$ cat config.mk
export PLATFORM = asap7
export DESIGN_NAME = difftest_commit_squash
export DESIGN_NICKNAME = d
export VERILOG_FILES = /design/src/rtl/difftest_commit_squash.sv
export SDC_FILE = /design/constraint.sdc
export NUM_CORES = 1
export LEC_CHECK = 0
export BUFFER_PORTS_ARGS = -buffer_cell BUFx2_ASAP7_75t_R
export CORE_MARGIN = 1
export CORE_UTILIZATION = 60
export CORNER = BC
export CTS_CLUSTER_SIZE = 30
export DETAILED_ROUTE_END_ITERATION = 7
export PLACE_DENSITY = 0.87
export SYNTH_ARGS = -nofsm -noshare
export SYNTH_HDL_FRONTEND = slang
export SYNTH_SLANG_ARGS = --single-unit
$ cat constraint.sdc
# times in ps, capacitances in fF
create_clock -name clock -period 650 [get_ports clock]
set_input_delay 0 -clock clock [delete_from_list [all_inputs] [get_ports clock]]
set_output_delay 0 -clock clock [all_outputs]
set_load 1 [all_outputs]
$ cat src/rtl/difftest_commit_squash.sv
`timescale 1ns/1ps
`default_nettype none
// ============================================================================
// Module      : difftest_commit_squash
// Description : One-entry holding buffer in front of the DifftestInstrCommit
//               bridge. Merges runs of squashable commits into one record
//               whose nFused carries the merged count; emits on displacement,
//               idle timeout or flush.
// Revision    : 1.0 - initial release
// ============================================================================
module difftest_commit_squash #(
  parameter int MAX_FUSE   = 32,
  parameter int TIMEOUT    = 16,
  parameter int CORE_ID    = 0,
  parameter int PORT_INDEX = 0
) (
  input  logic        clock,
  input  logic        reset,
  input  logic        in_valid,
  input  logic        in_skip,
  input  logic        in_isRVC,
  input  logic        in_rfwen,
  input  logic        in_fpwen,
  input  logic        in_vecwen,
  input  logic        in_v0wen,
  input  logic        in_isLoad,
  input  logic        in_isStore,
  input  logic [7:0]  in_wpdest,
  input  logic [7:0]  in_wdest,
  input  logic [7:0]  in_nFused,
  input  logic [7:0]  in_special,
  input  logic [63:0] in_pc,
  input  logic [31:0] in_instr,
  input  logic [9:0]  in_robIdx,
  input  logic [6:0]  in_lqIdx,
  input  logic [6:0]  in_sqIdx,
  input  logic        in_flush,
  output logic        out_enable,
  output logic        out_skip,
  output logic        out_isRVC,
  output logic        out_rfwen,
  output logic        out_fpwen,
  output logic        out_vecwen,
  output logic        out_v0wen,
  output logic        out_isLoad,
  output logic        out_isStore,
  output logic [7:0]  out_wpdest,
  output logic [7:0]  out_wdest,
  output logic [7:0]  out_nFused,
  output logic [7:0]  out_special,
  output logic [63:0] out_pc,
  output logic [31:0] out_instr,
  output logic [9:0]  out_robIdx,
  output logic [6:0]  out_lqIdx,
  output logic [6:0]  out_sqIdx,
  output logic [7:0]  out_coreid,
  output logic [7:0]  out_index
);

  localparam logic [8:0] MAX_FUSE_W = 9'(MAX_FUSE);
  localparam logic [8:0] TIMEOUT_W  = 9'(TIMEOUT);
  localparam logic       FUSE_ON    = (MAX_FUSE > 1);

  // Holding register: status plus a copy of the last absorbed record
  logic        hv;
  logic        hs;
  logic [7:0]  hc;
  logic [7:0]  idle;
  logic        h_skip, h_isRVC, h_rfwen, h_fpwen, h_vecwen, h_v0wen;
  logic        h_isLoad, h_isStore;
  logic [7:0]  h_wpdest, h_wdest, h_special;
  logic [63:0] h_pc;
  logic [31:0] h_instr;
  logic [9:0]  h_robIdx;
  logic [6:0]  h_lqIdx, h_sqIdx;

  logic        in_squashable;
  logic [8:0]  fuse_sum;
  logic [8:0]  idle_inc;
  logic        mergeable;
  logic        hold_expire;
  logic        emit;

  // Merge/emit decisions; sums are 9 bits wide so they never wrap
  always_comb begin
    in_squashable = !in_skip && (in_special == 8'd0) && !in_isLoad && !in_isStore && FUSE_ON;
    fuse_sum      = {1'b0, hc} + {1'b0, in_nFused} + 9'd1;
    idle_inc      = {1'b0, idle} + 9'd1;
    mergeable     = hv && hs && in_squashable && !in_flush && (fuse_sum < MAX_FUSE_W);
    hold_expire   = in_flush || !hs || (idle_inc >= TIMEOUT_W);
    emit          = in_valid ? (hv && !mergeable) : (hv && hold_expire);
  end

  // Holding register update: every valid input is absorbed (merge or fresh load)
  always_ff @(posedge clock) begin
    if (reset) begin
      hv        <= 1'b0;
      hs        <= 1'b0;
      hc        <= 8'd0;
      idle      <= 8'd0;
      h_skip    <= 1'b0;
      h_isRVC   <= 1'b0;
      h_rfwen   <= 1'b0;
      h_fpwen   <= 1'b0;
      h_vecwen  <= 1'b0;
      h_v0wen   <= 1'b0;
      h_isLoad  <= 1'b0;
      h_isStore <= 1'b0;
      h_wpdest  <= 8'd0;
      h_wdest   <= 8'd0;
      h_special <= 8'd0;
      h_pc      <= 64'd0;
      h_instr   <= 32'd0;
      h_robIdx  <= 10'd0;
      h_lqIdx   <= 7'd0;
      h_sqIdx   <= 7'd0;
    end else if (in_valid) begin
      hv        <= 1'b1;
      hs        <= in_squashable;
      hc        <= mergeable ? fuse_sum[7:0] : in_nFused;
      idle      <= 8'd0;
      h_skip    <= in_skip;
      h_isRVC   <= in_isRVC;
      h_rfwen   <= in_rfwen;
      h_fpwen   <= in_fpwen;
      h_vecwen  <= in_vecwen;
      h_v0wen   <= in_v0wen;
      h_isLoad  <= in_isLoad;
      h_isStore <= in_isStore;
      h_wpdest  <= in_wpdest;
      h_wdest   <= in_wdest;
      h_special <= in_special;
      h_pc      <= in_pc;
      h_instr   <= in_instr;
      h_robIdx  <= in_robIdx;
      h_lqIdx   <= in_lqIdx;
      h_sqIdx   <= in_sqIdx;
    end else if (hv) begin
      if (hold_expire) begin
        hv   <= 1'b0;
        idle <= 8'd0;
      end else if (idle != 8'hFF) begin
        idle <= idle + 8'd1;
      end
    end
  end

  // Output register: one-cycle enable pulse, fields hold between emits
  always_ff @(posedge clock) begin
    if (reset) begin
      out_enable  <= 1'b0;
      out_skip    <= 1'b0;
      out_isRVC   <= 1'b0;
      out_rfwen   <= 1'b0;
      out_fpwen   <= 1'b0;
      out_vecwen  <= 1'b0;
      out_v0wen   <= 1'b0;
      out_isLoad  <= 1'b0;
      out_isStore <= 1'b0;
      out_wpdest  <= 8'd0;
      out_wdest   <= 8'd0;
      out_nFused  <= 8'd0;
      out_special <= 8'd0;
      out_pc      <= 64'd0;
      out_instr   <= 32'd0;
      out_robIdx  <= 10'd0;
      out_lqIdx   <= 7'd0;
      out_sqIdx   <= 7'd0;
    end else begin
      out_enable <= emit;
      if (emit) begin
        out_skip    <= h_skip;
        out_isRVC   <= h_isRVC;
        out_rfwen   <= h_rfwen;
        out_fpwen   <= h_fpwen;
        out_vecwen  <= h_vecwen;
        out_v0wen   <= h_v0wen;
        out_isLoad  <= h_isLoad;
        out_isStore <= h_isStore;
        out_wpdest  <= h_wpdest;
        out_wdest   <= h_wdest;
        out_nFused  <= hc;
        out_special <= h_special;
        out_pc      <= h_pc;
        out_instr   <= h_instr;
        out_robIdx  <= h_robIdx;
        out_lqIdx   <= h_lqIdx;
        out_sqIdx   <= h_sqIdx;
      end
    end
  end

  assign out_coreid = 8'(CORE_ID);
  assign out_index  = 8'(PORT_INDEX);

endmodule
`default_nettype wire
==> qor.yml, run 1 <==
pwr:
  power.static_leakage_nw: 161
  pwr-share-comb: 0.218
  p_int_w: 0.00137
  fraction_of_power_spent_switching_nets: 0.264
  powerDensity_mw_per_mm2: 6420
  netSwitchingPower_w: 0.000491
  pwr-share-clk: 0.318
  max-vdd-ir-drop_mv: 2.05
  pwr-share-seq: 0.465
timing:
  rsz0062_at_grt: "false"
  final.min_clock_period_ps: 438
  tightest_slew_ps: 393
  timing.slew.headroom: -0.229
  layout_worst_path_cycle_share: 0.673
  report.final.hold_viol_count: 5
  finalClockSkew_ps: 4.71
  layout_setup_ws_ps: 212
  final-max-slew-violation-count: 119
  tns_ps: 0
  final-setup-viol-count: 0
  max_freq_mhz: 2290
  finalHoldWorstSlack_ps: -9.86
placed_design:
  dp_worst_setup_slack_ps: 255
  hpwlAfterDp_microns: 2750
  portBuffers: 324
  gp_routability_congestion: 0.553
clocking:
  tritoncts_clock_tree: "built"
  cts_repair_resizes: 0
  post_cts.repair.setup_buffers: 0
  cts_root_buf: "BUFx4_ASAP7_75t_R"
  clock_tree.buffer_depth: 3
  htreeDepth: 2
  cts.sinks: 327
  worst_skew_pair.late_latency_ps: 71
  clk_pin_slew_worst_paths_ps: 12
  tritoncts.num_buffers: 38
route:
  drt_first_iter_violations: 463
  detailedRoute.firstPassIterationCount: 4
  number_of_design_rule_violations_left_after_detail_routing: 0
  routed_wl_microns: 6680
  via_per_inst: 7.36
  post_drt_wl_per_cell_microns: 2.56
  detailroute.via_count: 19173
  ant_nets: 0
setup_path:
  worst_path_largest_cell_delay_ps: 55
  critical_path.reg2reg.endpoint: "out_instr[16]"
  r2r_cells: 11
  path_delay_family: "compound AO/OA/AOI/OAI gates"
  critical_path_class: "reg2reg"
  worst-r2r-setup-slack_ps: 212
  worst-endpoint-required_ps: 706
  rr_startpoint: "hc[1]"
  critical_path.max_fanout: 160
  buffers_plus_inverters_on_the_worst_setup_path: 3
  cp_cell_sequence: "INVx1, FAx1, INVx1, MAJx2, AO221x1, AND2x2, XNOR2x2, AND4x2, BUFx6f, OA21x2, AOI211x1"
  cp-end-kind: "register"
  critical-path-top-cell-by-count: "INVx1_ASAP7_75t_R"
  data_arrival_time_at_the_worst_slack_endpoint_ps: 494
  cp-start-kind: "register"
  timing.critical_path.slowest_stage_cell: "OA21x2_ASAP7_75t_R"
synthesis:
  syn_area_sq_um: 203
  synth.yosys.warnings: 1
  synth.avg_cell_area_sq_um: 0.145
  yosysUniqueCellTypes: 33
  synth-adder-area-share: 0.00359
  proportion_of_synthesized_chip_area_in_sequential_cells: 0.469
  share_of_synthesized_cell_area_in_and_or_nand_and_nor_gates: 0.0983
  synth.ff_latch_count: 327
  largest_family_of_logic_cells_by_synthesized_area: "compound AO/OA/AOI/OAI gates"
  synth_xor_xnor_area_share: 0.00473
  synthCells: 1404
  synthesized_area_fraction_occupied_by_ao_oa_aoi_and_oai_cells: 0.331
min_path:
  min_from: "in_special[5]"
  worst_hold_path.endpoint: "h_special[5]"
  hold_path.class: "in2reg"
  whs_path_depth: 5
final_layout:
  area_growth_from_synthesis_to_final_layout_pct: 42.3
  nNetsFinal: 2618
  antenna_cells: 0
  final_layout_size_suffix_gt1_frac: 0.627
floorplan:
  num_rows: 67
  die_area_sq_um: 416
  die_w_microns: 20.4
  initial_core_util: 0.612
  floorplan.core_area_sq_um: 332
  io_pins: 341
  die_ht_microns: 20.4
global_routing:
  globalRouteTotalUtil: 0.140
  vias_in_the_first_global_route: 15489
  grt_start_max_net_pins: 161
  overflow: 0
  first_pass_grt_wire_length_microns: 7650
run_status:
  status: "finished with violations"
  failed_checks: "negative hold slack, max-slew violations"
run:
  maxCapViolations: 0
[cells by family (layout without fill, tap and decap cells)]
| kind of cell | Yosys count | after routing |
|---|---|---|
| compound gates | 515 | 515 |
| xor+xnor | 6 | 6 |
| fa+ha+maj | 5 | 5 |
| buf+inv | 329 | 1382 |
| flops | 327 | 327 |
| other cells | 1 | 16 |
| simple gates | 221 | 221 |
[Yosys cell counts (all sizes together)]
library cell	n	area (sq um)
TIELO	1	0.0437
AND2	9	0.787
NAND2	172	15.0
XOR2	3	0.481
INV	185	8.11
NAND3	3	0.481
AOI221	1	0.204
OA211	160	18.7
FA	1	0.204
XNOR2	3	0.481
DFFHQN	327	95.4
AO221	5	0.729
AO22	3	0.394
NOR2	5	0.496
AOI211	162	28.3
AO21	7	0.612
OR3	3	0.262
OA21	168	17.1
AO32	1	0.117
AND4	8	0.816
AND5	4	0.467
OR4	7	0.714
OAI21	3	0.350
OR5	1	0.117
MAJ	4	0.525
BUF	144	10.9
AOI22	2	0.292
AOI21	3	0.350
AND3	9	0.787
[layout make-up]
cell class                      instances  area (sq um)
Multi-Input combinational cell        747          88.9
Fill cell                             965          43.0
Tie cell                               16         0.700
Clock inverter                          4         0.292
Sequential cell                       327          95.4
Tap cell                              134          3.91
Timing Repair Buffer                 1138          83.7
Clock buffer                           55          8.16
Inverter                              185          8.16
[power groups by stage]
stage	sequential (W)	clock [W]	combinational, W
global route	0.000865	0.000607	0.000413
global placement	0.000878	0	0.000266
CTS	0.000859	0.000577	0.000320
detailed placement	0.000880	0	0.000267
floorplan	0.000874	0	0.000202
finish	0.000863	0.000590	0.000404
[what timing repair did]
action                                 in CTS  in global routing
hold buffers                              363                436
endpoints found under the hold margin     231                230
setup endpoints to repair                   0                  0
[worst max path at each step]
| stage | from | end | slack, ps | cells past startpoint |
|---|---|---|---|---|
| after global placement | hc[1] | out_wpdest[6] | 264 | 11 |
| after floorplan | hc[1] | out_wdest[5] | 335 | 13 |
| after global routing | hc[1] | out_lqIdx[3] | 211 | 11 |
| final | hc[1] | out_instr[16] | 212 | 11 |
| after detailed placement | hc[1] | out_wpdest[3] | 255 | 11 |
| after CTS | hc[1] | out_wdest[2] | 246 | 11 |
[per-stage QoR]
stage | area, sq um | hold slack, ps | std cells | utilization | total power, W
4_1_cts | 257 | -51.1 | 2170 | 0.775 | 0.00176
6_report | 289 | -9.86 | 2606 | 0.871 | 0.00186
2_1_floorplan | 204 | 10.7 | 1419 | - | 0.00108
3_5_place_dp | 222 | 22.2 | 1748 | 0.670 | 0.00115
3_3_place_gp | 222 | 22.1 | 1747 | 0.669 | 0.00114
5_1_grt | 289 | -13.7 | 2606 | 0.871 | 0.00188
[cell usage in the layout (no fill, tap or decap), drive strengths merged]
cell	Yosys	final
TIELO	1	16
FA	1	1
XNOR2	3	3
AOI211	162	162
INV	185	189
XOR2	3	3
AOI22	2	2
MAJ	4	4
AND4	8	8
DFFHQN	327	327
NAND3	3	3
OR4	7	7
AO221	5	5
AO21	7	7
OA211	160	160
AND3	9	9
OAI21	3	3
NAND2	172	172
AO32	1	1
AO22	3	3
OR3	3	3
NOR2	5	5
OR5	1	1
AOI21	3	3
OA21	168	168
AND5	4	4
BUF	144	1193
AND2	9	9
AOI221	1	1
[tightest hold or removal path, delay by kind of cell]
| kind | cells | cell delay (ps) |
|---|---|---|
| compound gates | 1 | 21 |
| buf+inv | 4 | 50 |
[per-layer routing]
metal	global-route usage	wire, microns	vias up
M7	0	13	-
M4	0.0452	805	398
M1	-	-	6899
M2	0.290	1790	9998
M6	0	0	6
M3	0.300	3620	1866
M5	0.0450	452	6
[flip-flops by register name (all words and copies together), names as in the netlist, 4 cells and up]
signal and count:
idle 4, out_wpdest 8, out_nFused 8, out_wdest 8
h_instr 32, out_robIdx 10, h_sqIdx 7, h_wpdest 8
h_wdest 8, h_robIdx 10, h_special 8, h_pc 64
h_lqIdx 7, hc 8, out_instr 32, out_pc 64
out_lqIdx 7, out_sqIdx 7, out_special 8
Note: power is estimated with default switching activity, not from simulation.
==> run 2: changes to the inputs <==
--- a/config.mk
+++ b/config.mk
@@ -7,11 +7,11 @@
 export LEC_CHECK = 0
 export BUFFER_PORTS_ARGS = -buffer_cell BUFx2_ASAP7_75t_R
 export CORE_MARGIN = 1
-export CORE_UTILIZATION = 60
+export CORE_UTILIZATION = 50
 export CORNER = BC
 export CTS_CLUSTER_SIZE = 30
 export DETAILED_ROUTE_END_ITERATION = 7
-export PLACE_DENSITY = 0.87
+export PLACE_DENSITY = 0.78
 export SYNTH_ARGS = -nofsm -noshare
 export SYNTH_HDL_FRONTEND = slang
 export SYNTH_SLANG_ARGS = --single-unit
==> constraint.sdc (replaced) <==
# times in ps, capacitances in fF
create_clock -name clock -period 370 [get_ports clock]
set_input_delay 0 -clock clock [delete_from_list [all_inputs] [get_ports clock]]
set_output_delay 0 -clock clock [all_outputs]
set_load 1 [all_outputs]
==> qor.yml, run 2 (synthesis results as in run 1) <==
run_status:
  status: "finished with violations"
  failed_checks: "negative hold slack, max-slew violations"
floorplan:
  floorplan.core_area_sq_um: 401
  die_w_microns: 22.2
  initial_core_util: 0.506
  io_pins: 341
  num_rows: 74
  die_ht_microns: 22.2
  die_area_sq_um: 491
clocking:
  clk_pin_slew_worst_paths_ps: 13
  tritoncts.num_buffers: 38
  tritoncts_clock_tree: "built"
  worst_skew_pair.late_latency_ps: 75
  clock_tree.buffer_depth: 3
  htreeDepth: 2
  cts.sinks: 327
  cts_root_buf: "BUFx4_ASAP7_75t_R"
final_layout:
  antenna_cells: 0
  final_layout_size_suffix_gt1_frac: 0.631
  post_layout_nonfiller_instances: 2644
  filler_cell_count: 1500
  most_frequent_cells_in_the_layout: "1,151 x BUFx2_ASAP7_75t_R, 327 x DFFHQNx1_ASAP7_75t_R, 182 x INVx1_ASAP7_75t_R"
  area_growth_from_synthesis_to_final_layout_pct: 43.6
  final_common_cell: "BUFx2_ASAP7_75t_R"
  multi_input_comb_area_sq_um: 88.9
  nNetsFinal: 2634
  regArea_sq_um: 95.4
  largestRegisters: "h_pc (64), out_pc (64)"
min_path:
  hold_path.class: "in2reg"
  min_from: "in_pc[24]"
placed_design:
  placed_cells_incl_taps: 1766
  gp_routability_congestion: 0.556
  portBuffers: 324
  hpwlAfterDp_microns: 2880
  dp_worst_setup_slack_ps: 34.0
pwr:
  p_int_w: 0.00245
  post-layout-total-power_w: 0.00330
  fraction_of_power_spent_switching_nets: 0.259
  pwr-share-clk: 0.332
  pwr-share-seq: 0.458
  powerDensity_mw_per_mm2: 11300
  pwr-share-comb: 0.210
  max-vdd-ir-drop_mv: 4.09
  netSwitchingPower_w: 0.000854
  power.static_leakage_nw: 163
setup_path:
  cp-start-kind: "register"
  data_arrival_time_at_the_worst_slack_endpoint_ps: 427
  critical_path.max_fanout: 57
  cp-end-kind: "register"
  startpoint: "hc[1]"
  critical_path_class: "reg2reg"
  rr_startpoint: "hc[1]"
  worst-endpoint-required_ps: 434
timing:
  timing.slew.headroom: -0.270
  finalClockSkew_ps: 5.65
  layout_setup_ws_ps: 6.61
  layout_worst_path_cycle_share: 0.982
  tightest_slew_ps: 406
  max_freq_mhz: 2750
  rsz0062_at_grt: "false"
  finalHoldWorstSlack_ps: -17.6
  final-setup-viol-count: 0
  final.min_clock_period_ps: 363
  report.final.hold_viol_count: 10
  final-max-slew-violation-count: 43
  tns_ps: 0
global_routing:
  overflow: 0
  first_pass_grt_wire_length_microns: 7640
  globalRouteTotalUtil: 0.118
  vias_in_the_first_global_route: 15526
  grt_start_max_net_pins: 101
route:
  m4_wirelength_microns: 773
  detailroute.via_count: 18523
  detail_route.wirelength.m2_microns: 1830
  number_of_design_rule_violations_left_after_detail_routing: 0
  via_per_inst: 7.01
  ant_nets: 0
  drt_first_iter_violations: 470
  wl_m3_microns: 3200
  post_drt_wl_per_cell_microns: 2.30
  routed_wl_microns: 6090
  detailedRoute.firstPassIterationCount: 4
run:
  maxCapViolations: 0
-- run 2: metal layers --
layer | track usage | share of wire
M2 | 0.249 | 0.30
M3 | 0.245 | 0.53
M4 | 0.0496 | 0.13
M5 | 0.0332 | 0.046
M6 | 0 | 0
M7 | 0 | 0
-- run 2: cell type report --
| class | instances | share of cell area |
|---|---|---|
| Tie cell | 16 | 0.00240 |
| Tap cell | 148 | 0.0148 |
| Sequential cell | 327 | 0.327 |
| Clock buffer | 65 | 0.0313 |
| Multi-Input combinational cell | 747 | 0.305 |
| Timing Repair Buffer | 1154 | 0.292 |
| Inverter | 185 | 0.0280 |
| Clock inverter | 2 | 0.000499 |
-- run 2: power by group through the flow --
stage / clock network [W] / registers, W / logic [W]
after global routing: 0.00114 / 0.00152 / 0.000716
after CTS: 0.00109 / 0.00151 / 0.000561
final: 0.00109 / 0.00151 / 0.000693
after detailed placement: 0 / 0.00155 / 0.000467
after global placement: 0 / 0.00154 / 0.000464
after floorplan: 0 / 0.00154 / 0.000355
-- run 2: per-stage QoR --
stage                util  hold WS (ps)  cell area (sq um)
floorplan               -          10.7                204
global placement    0.557          22.1                223
detailed placement  0.557          22.2                223
CTS                 0.647         -57.0                260
global route        0.727         -22.3                292
finish              0.727         -17.6                292
-- run 2: worst max-delay path, cell delays in order (launching register included) --
cell and delay, ps:
DFFHQNx1_ASAP7_75t_R 49, INVx1_ASAP7_75t_R 16, FAx1_ASAP7_75t_R 36, INVx1_ASAP7_75t_R 21
MAJx2_ASAP7_75t_R 23, AO221x1_ASAP7_75t_R 20, AND2x2_ASAP7_75t_R 15, XNOR2x2_ASAP7_75t_R 26
AND4x2_ASAP7_75t_R 38, BUFx6f_ASAP7_75t_R 22, OA21x2_ASAP7_75t_R 32, AOI211x1_ASAP7_75t_R 9
-- run 2: path summary, 6_finish.rpt --
| path | slack [ps] | depth (start not counted) | end |
|---|---|---|---|
| worst max register to register | 7 | 11 | out_instr[28] |
| worst min-delay path | -18 | 5 | h_pc[24] |
| worst min register to register | 37 | 1 | idle[3] |
| worst max-delay path | 7 | 11 | out_instr[28] |
-- run 2: repair_timing --
item | CTS | global route
endpoints found under the hold margin | 194 | 193
hold buffers | 369 | 442
setup buffers | 0 | 0
gates resized for setup | 0 | 0
endpoints found under the setup margin | 0 | 0
==> run 3: changes to the inputs <==
--- a/config.mk
+++ b/config.mk
@@ -12,6 +12,7 @@
 export CTS_CLUSTER_SIZE = 30
 export DETAILED_ROUTE_END_ITERATION = 7
 export PLACE_DENSITY = 0.78
+export SETUP_SLACK_MARGIN = 10.0
 export SYNTH_ARGS = -nofsm -noshare
 export SYNTH_HDL_FRONTEND = slang
 export SYNTH_SLANG_ARGS = --single-unit
==> qor.yml, run 3 (synthesis results as in run 1) <==
timing:
  layout_worst_path_cycle_share: 0.996
  final-max-slew-violation-count: 82
  final-setup-viol-count: 0
  timing.slew.headroom: -0.964
  finalClockSkew_ps: 5.64
  final.min_clock_period_ps: 369
  rsz0062_at_grt: "false"
  layout_setup_ws_ps: 1.50
  finalHoldWorstSlack_ps: -17.5
  tightest_slew_ps: 628
  max_freq_mhz: 2710
  report.final.hold_viol_count: 10
  tns_ps: 0
setup_path:
  cp-end-kind: "register"
  cp-start-kind: "register"
  path_delay_family: "compound AO/OA/AOI/OAI gates"
  data_arrival_time_at_the_worst_slack_endpoint_ps: 428
  critical-path-top-cell-by-count: "INVx1_ASAP7_75t_R"
  worst_path_largest_cell_delay_ps: 48
  worst-endpoint-required_ps: 430
  buffers_plus_inverters_on_the_worst_setup_path: 3
  timing.critical_path.slowest_stage_cell: "DFFHQNx1_ASAP7_75t_R"
  critical_path_class: "reg2reg"
  critical_path.max_fanout: 57
  cp_cell_sequence: "INVx1, FAx1, INVx1, MAJx2, AO221x1, AND2x2, XNOR2x2, AND4x2, BUFx6f, OA21x2, AOI211x1"
clocking:
  tritoncts.num_buffers: 38
  cts_root_buf: "BUFx4_ASAP7_75t_R"
  tritoncts_clock_tree: "built"
  worst_skew_pair.late_latency_ps: 75
  clock_tree.buffer_depth: 3
  cts.sinks: 327
  htreeDepth: 2
  clk_pin_slew_worst_paths_ps: 13
final_layout:
  most_frequent_cells_in_the_layout: "1,151 x BUFx2_ASAP7_75t_R, 326 x DFFHQNx1_ASAP7_75t_R, 182 x INVx1_ASAP7_75t_R"
  multi_input_comb_area_sq_um: 88.9
  area_growth_from_synthesis_to_final_layout_pct: 43.7
  largestRegisters: "h_pc (64), out_pc (64)"
  final_common_cell: "BUFx2_ASAP7_75t_R"
  regArea_sq_um: 95.4
  nNetsFinal: 2636
  antenna_cells: 0
  fin_util: 0.728
  final_layout_size_suffix_gt1_frac: 0.631
  filler_cell_count: 1502
route:
  detailedRoute.firstPassIterationCount: 4
  post_drt_wl_per_cell_microns: 2.30
  ant_nets: 0
  routed_wl_microns: 6100
  via_per_inst: 7.01
  drt_first_iter_violations: 444
  number_of_design_rule_violations_left_after_detail_routing: 0
  detailroute.via_count: 18552
global_routing:
  overflow: 0
  globalRouteTotalUtil: 0.118
  vias_in_the_first_global_route: 15526
  first_pass_grt_wire_length_microns: 7640
  grt_start_max_net_pins: 101
run_status:
  status: "finished with violations"
  failed_checks: "negative hold slack, max-slew violations"
pwr:
  power.static_leakage_nw: 163
  powerDensity_mw_per_mm2: 11300
  max-vdd-ir-drop_mv: 4.10
floorplan:
  initial_core_util: 0.506
  die_ht_microns: 22.2
  floorplan.core_area_sq_um: 401
  io_pins: 341
  num_rows: 74
  die_w_microns: 22.2
  die_area_sq_um: 491
min_path:
  hold_path.class: "in2reg"
placed_design:
  portBuffers: 324
  dp_worst_setup_slack_ps: 34.0
  gp_routability_congestion: 0.556
  hpwlAfterDp_microns: 2880
run:
  maxCapViolations: 0
run 3: layout make-up:
type	count	area share
inverter	185	0.0280
sequential	327	0.327
clock inverter	2	0.000499
multi-input combinational	747	0.304
tie	16	0.00240
tap	148	0.0148
clock buffer	65	0.0312
timing repair buffer	1156	0.292
run 3: worst paths after layout:
check	start	to	slack, ps	cells after the start
worst min register to register	idle[3]	idle[3]	37	1
worst max-delay path	hc[1]	out_pc[58]	1	11
worst min-delay path	in_pc[24]	h_pc[24]	-18	5
worst max register to register	hc[1]	out_pc[58]	1	11
run 3: power breakdown:
| part | total (W) | switching [W] | internal [W] |
|---|---|---|---|
| Clock | 0.00109 | 0.000493 | 0.000600 |
| Combinational | 0.000698 | 0.000288 | 0.000410 |
| Sequential | 0.00151 | 0.0000720 | 0.00144 |
| Total | 0.00330 | 0.000854 | 0.00245 |
run 3: per-layer routing:
layer / vias up / wire (microns) / GRT usage
M1: 6943 / - / -
M2: 9849 / 1840 / 0.249
M3: 1469 / 3210 / 0.245
M4: 291 / 758 / 0.0496
M5: 0 / 287 / 0.0332
M6: 0 / 0 / 0
M7: - / 0 / 0
run 3: what timing repair did:
action                                 4_1_cts  5_1_grt
gates resized for setup                      0        1
endpoints found under the hold margin      194      193
setup endpoints to repair                    0       29
setup buffers                                0        2
hold buffers                               369      442
run 3: through the flow:
stage	power [W]	cell area, sq um	instances	hold slack, ps
after floorplan	0.00189	204	1419	10.7
after global placement	0.00201	223	1766	22.1
after detailed placement	0.00201	223	1766	22.2
after CTS	0.00316	260	2202	-57.0
after global routing	0.00337	292	2646	-22.3
final	0.00330	292	2646	-17.5
run 3: tightest hold or removal path, cell delays in order:
cell and delay, ps:
BUFx2_ASAP7_75t_R 11, BUFx2_ASAP7_75t_R 12, BUFx2_ASAP7_75t_R 12, OA211x2_ASAP7_75t_R 21
BUFx2_ASAP7_75t_R 13
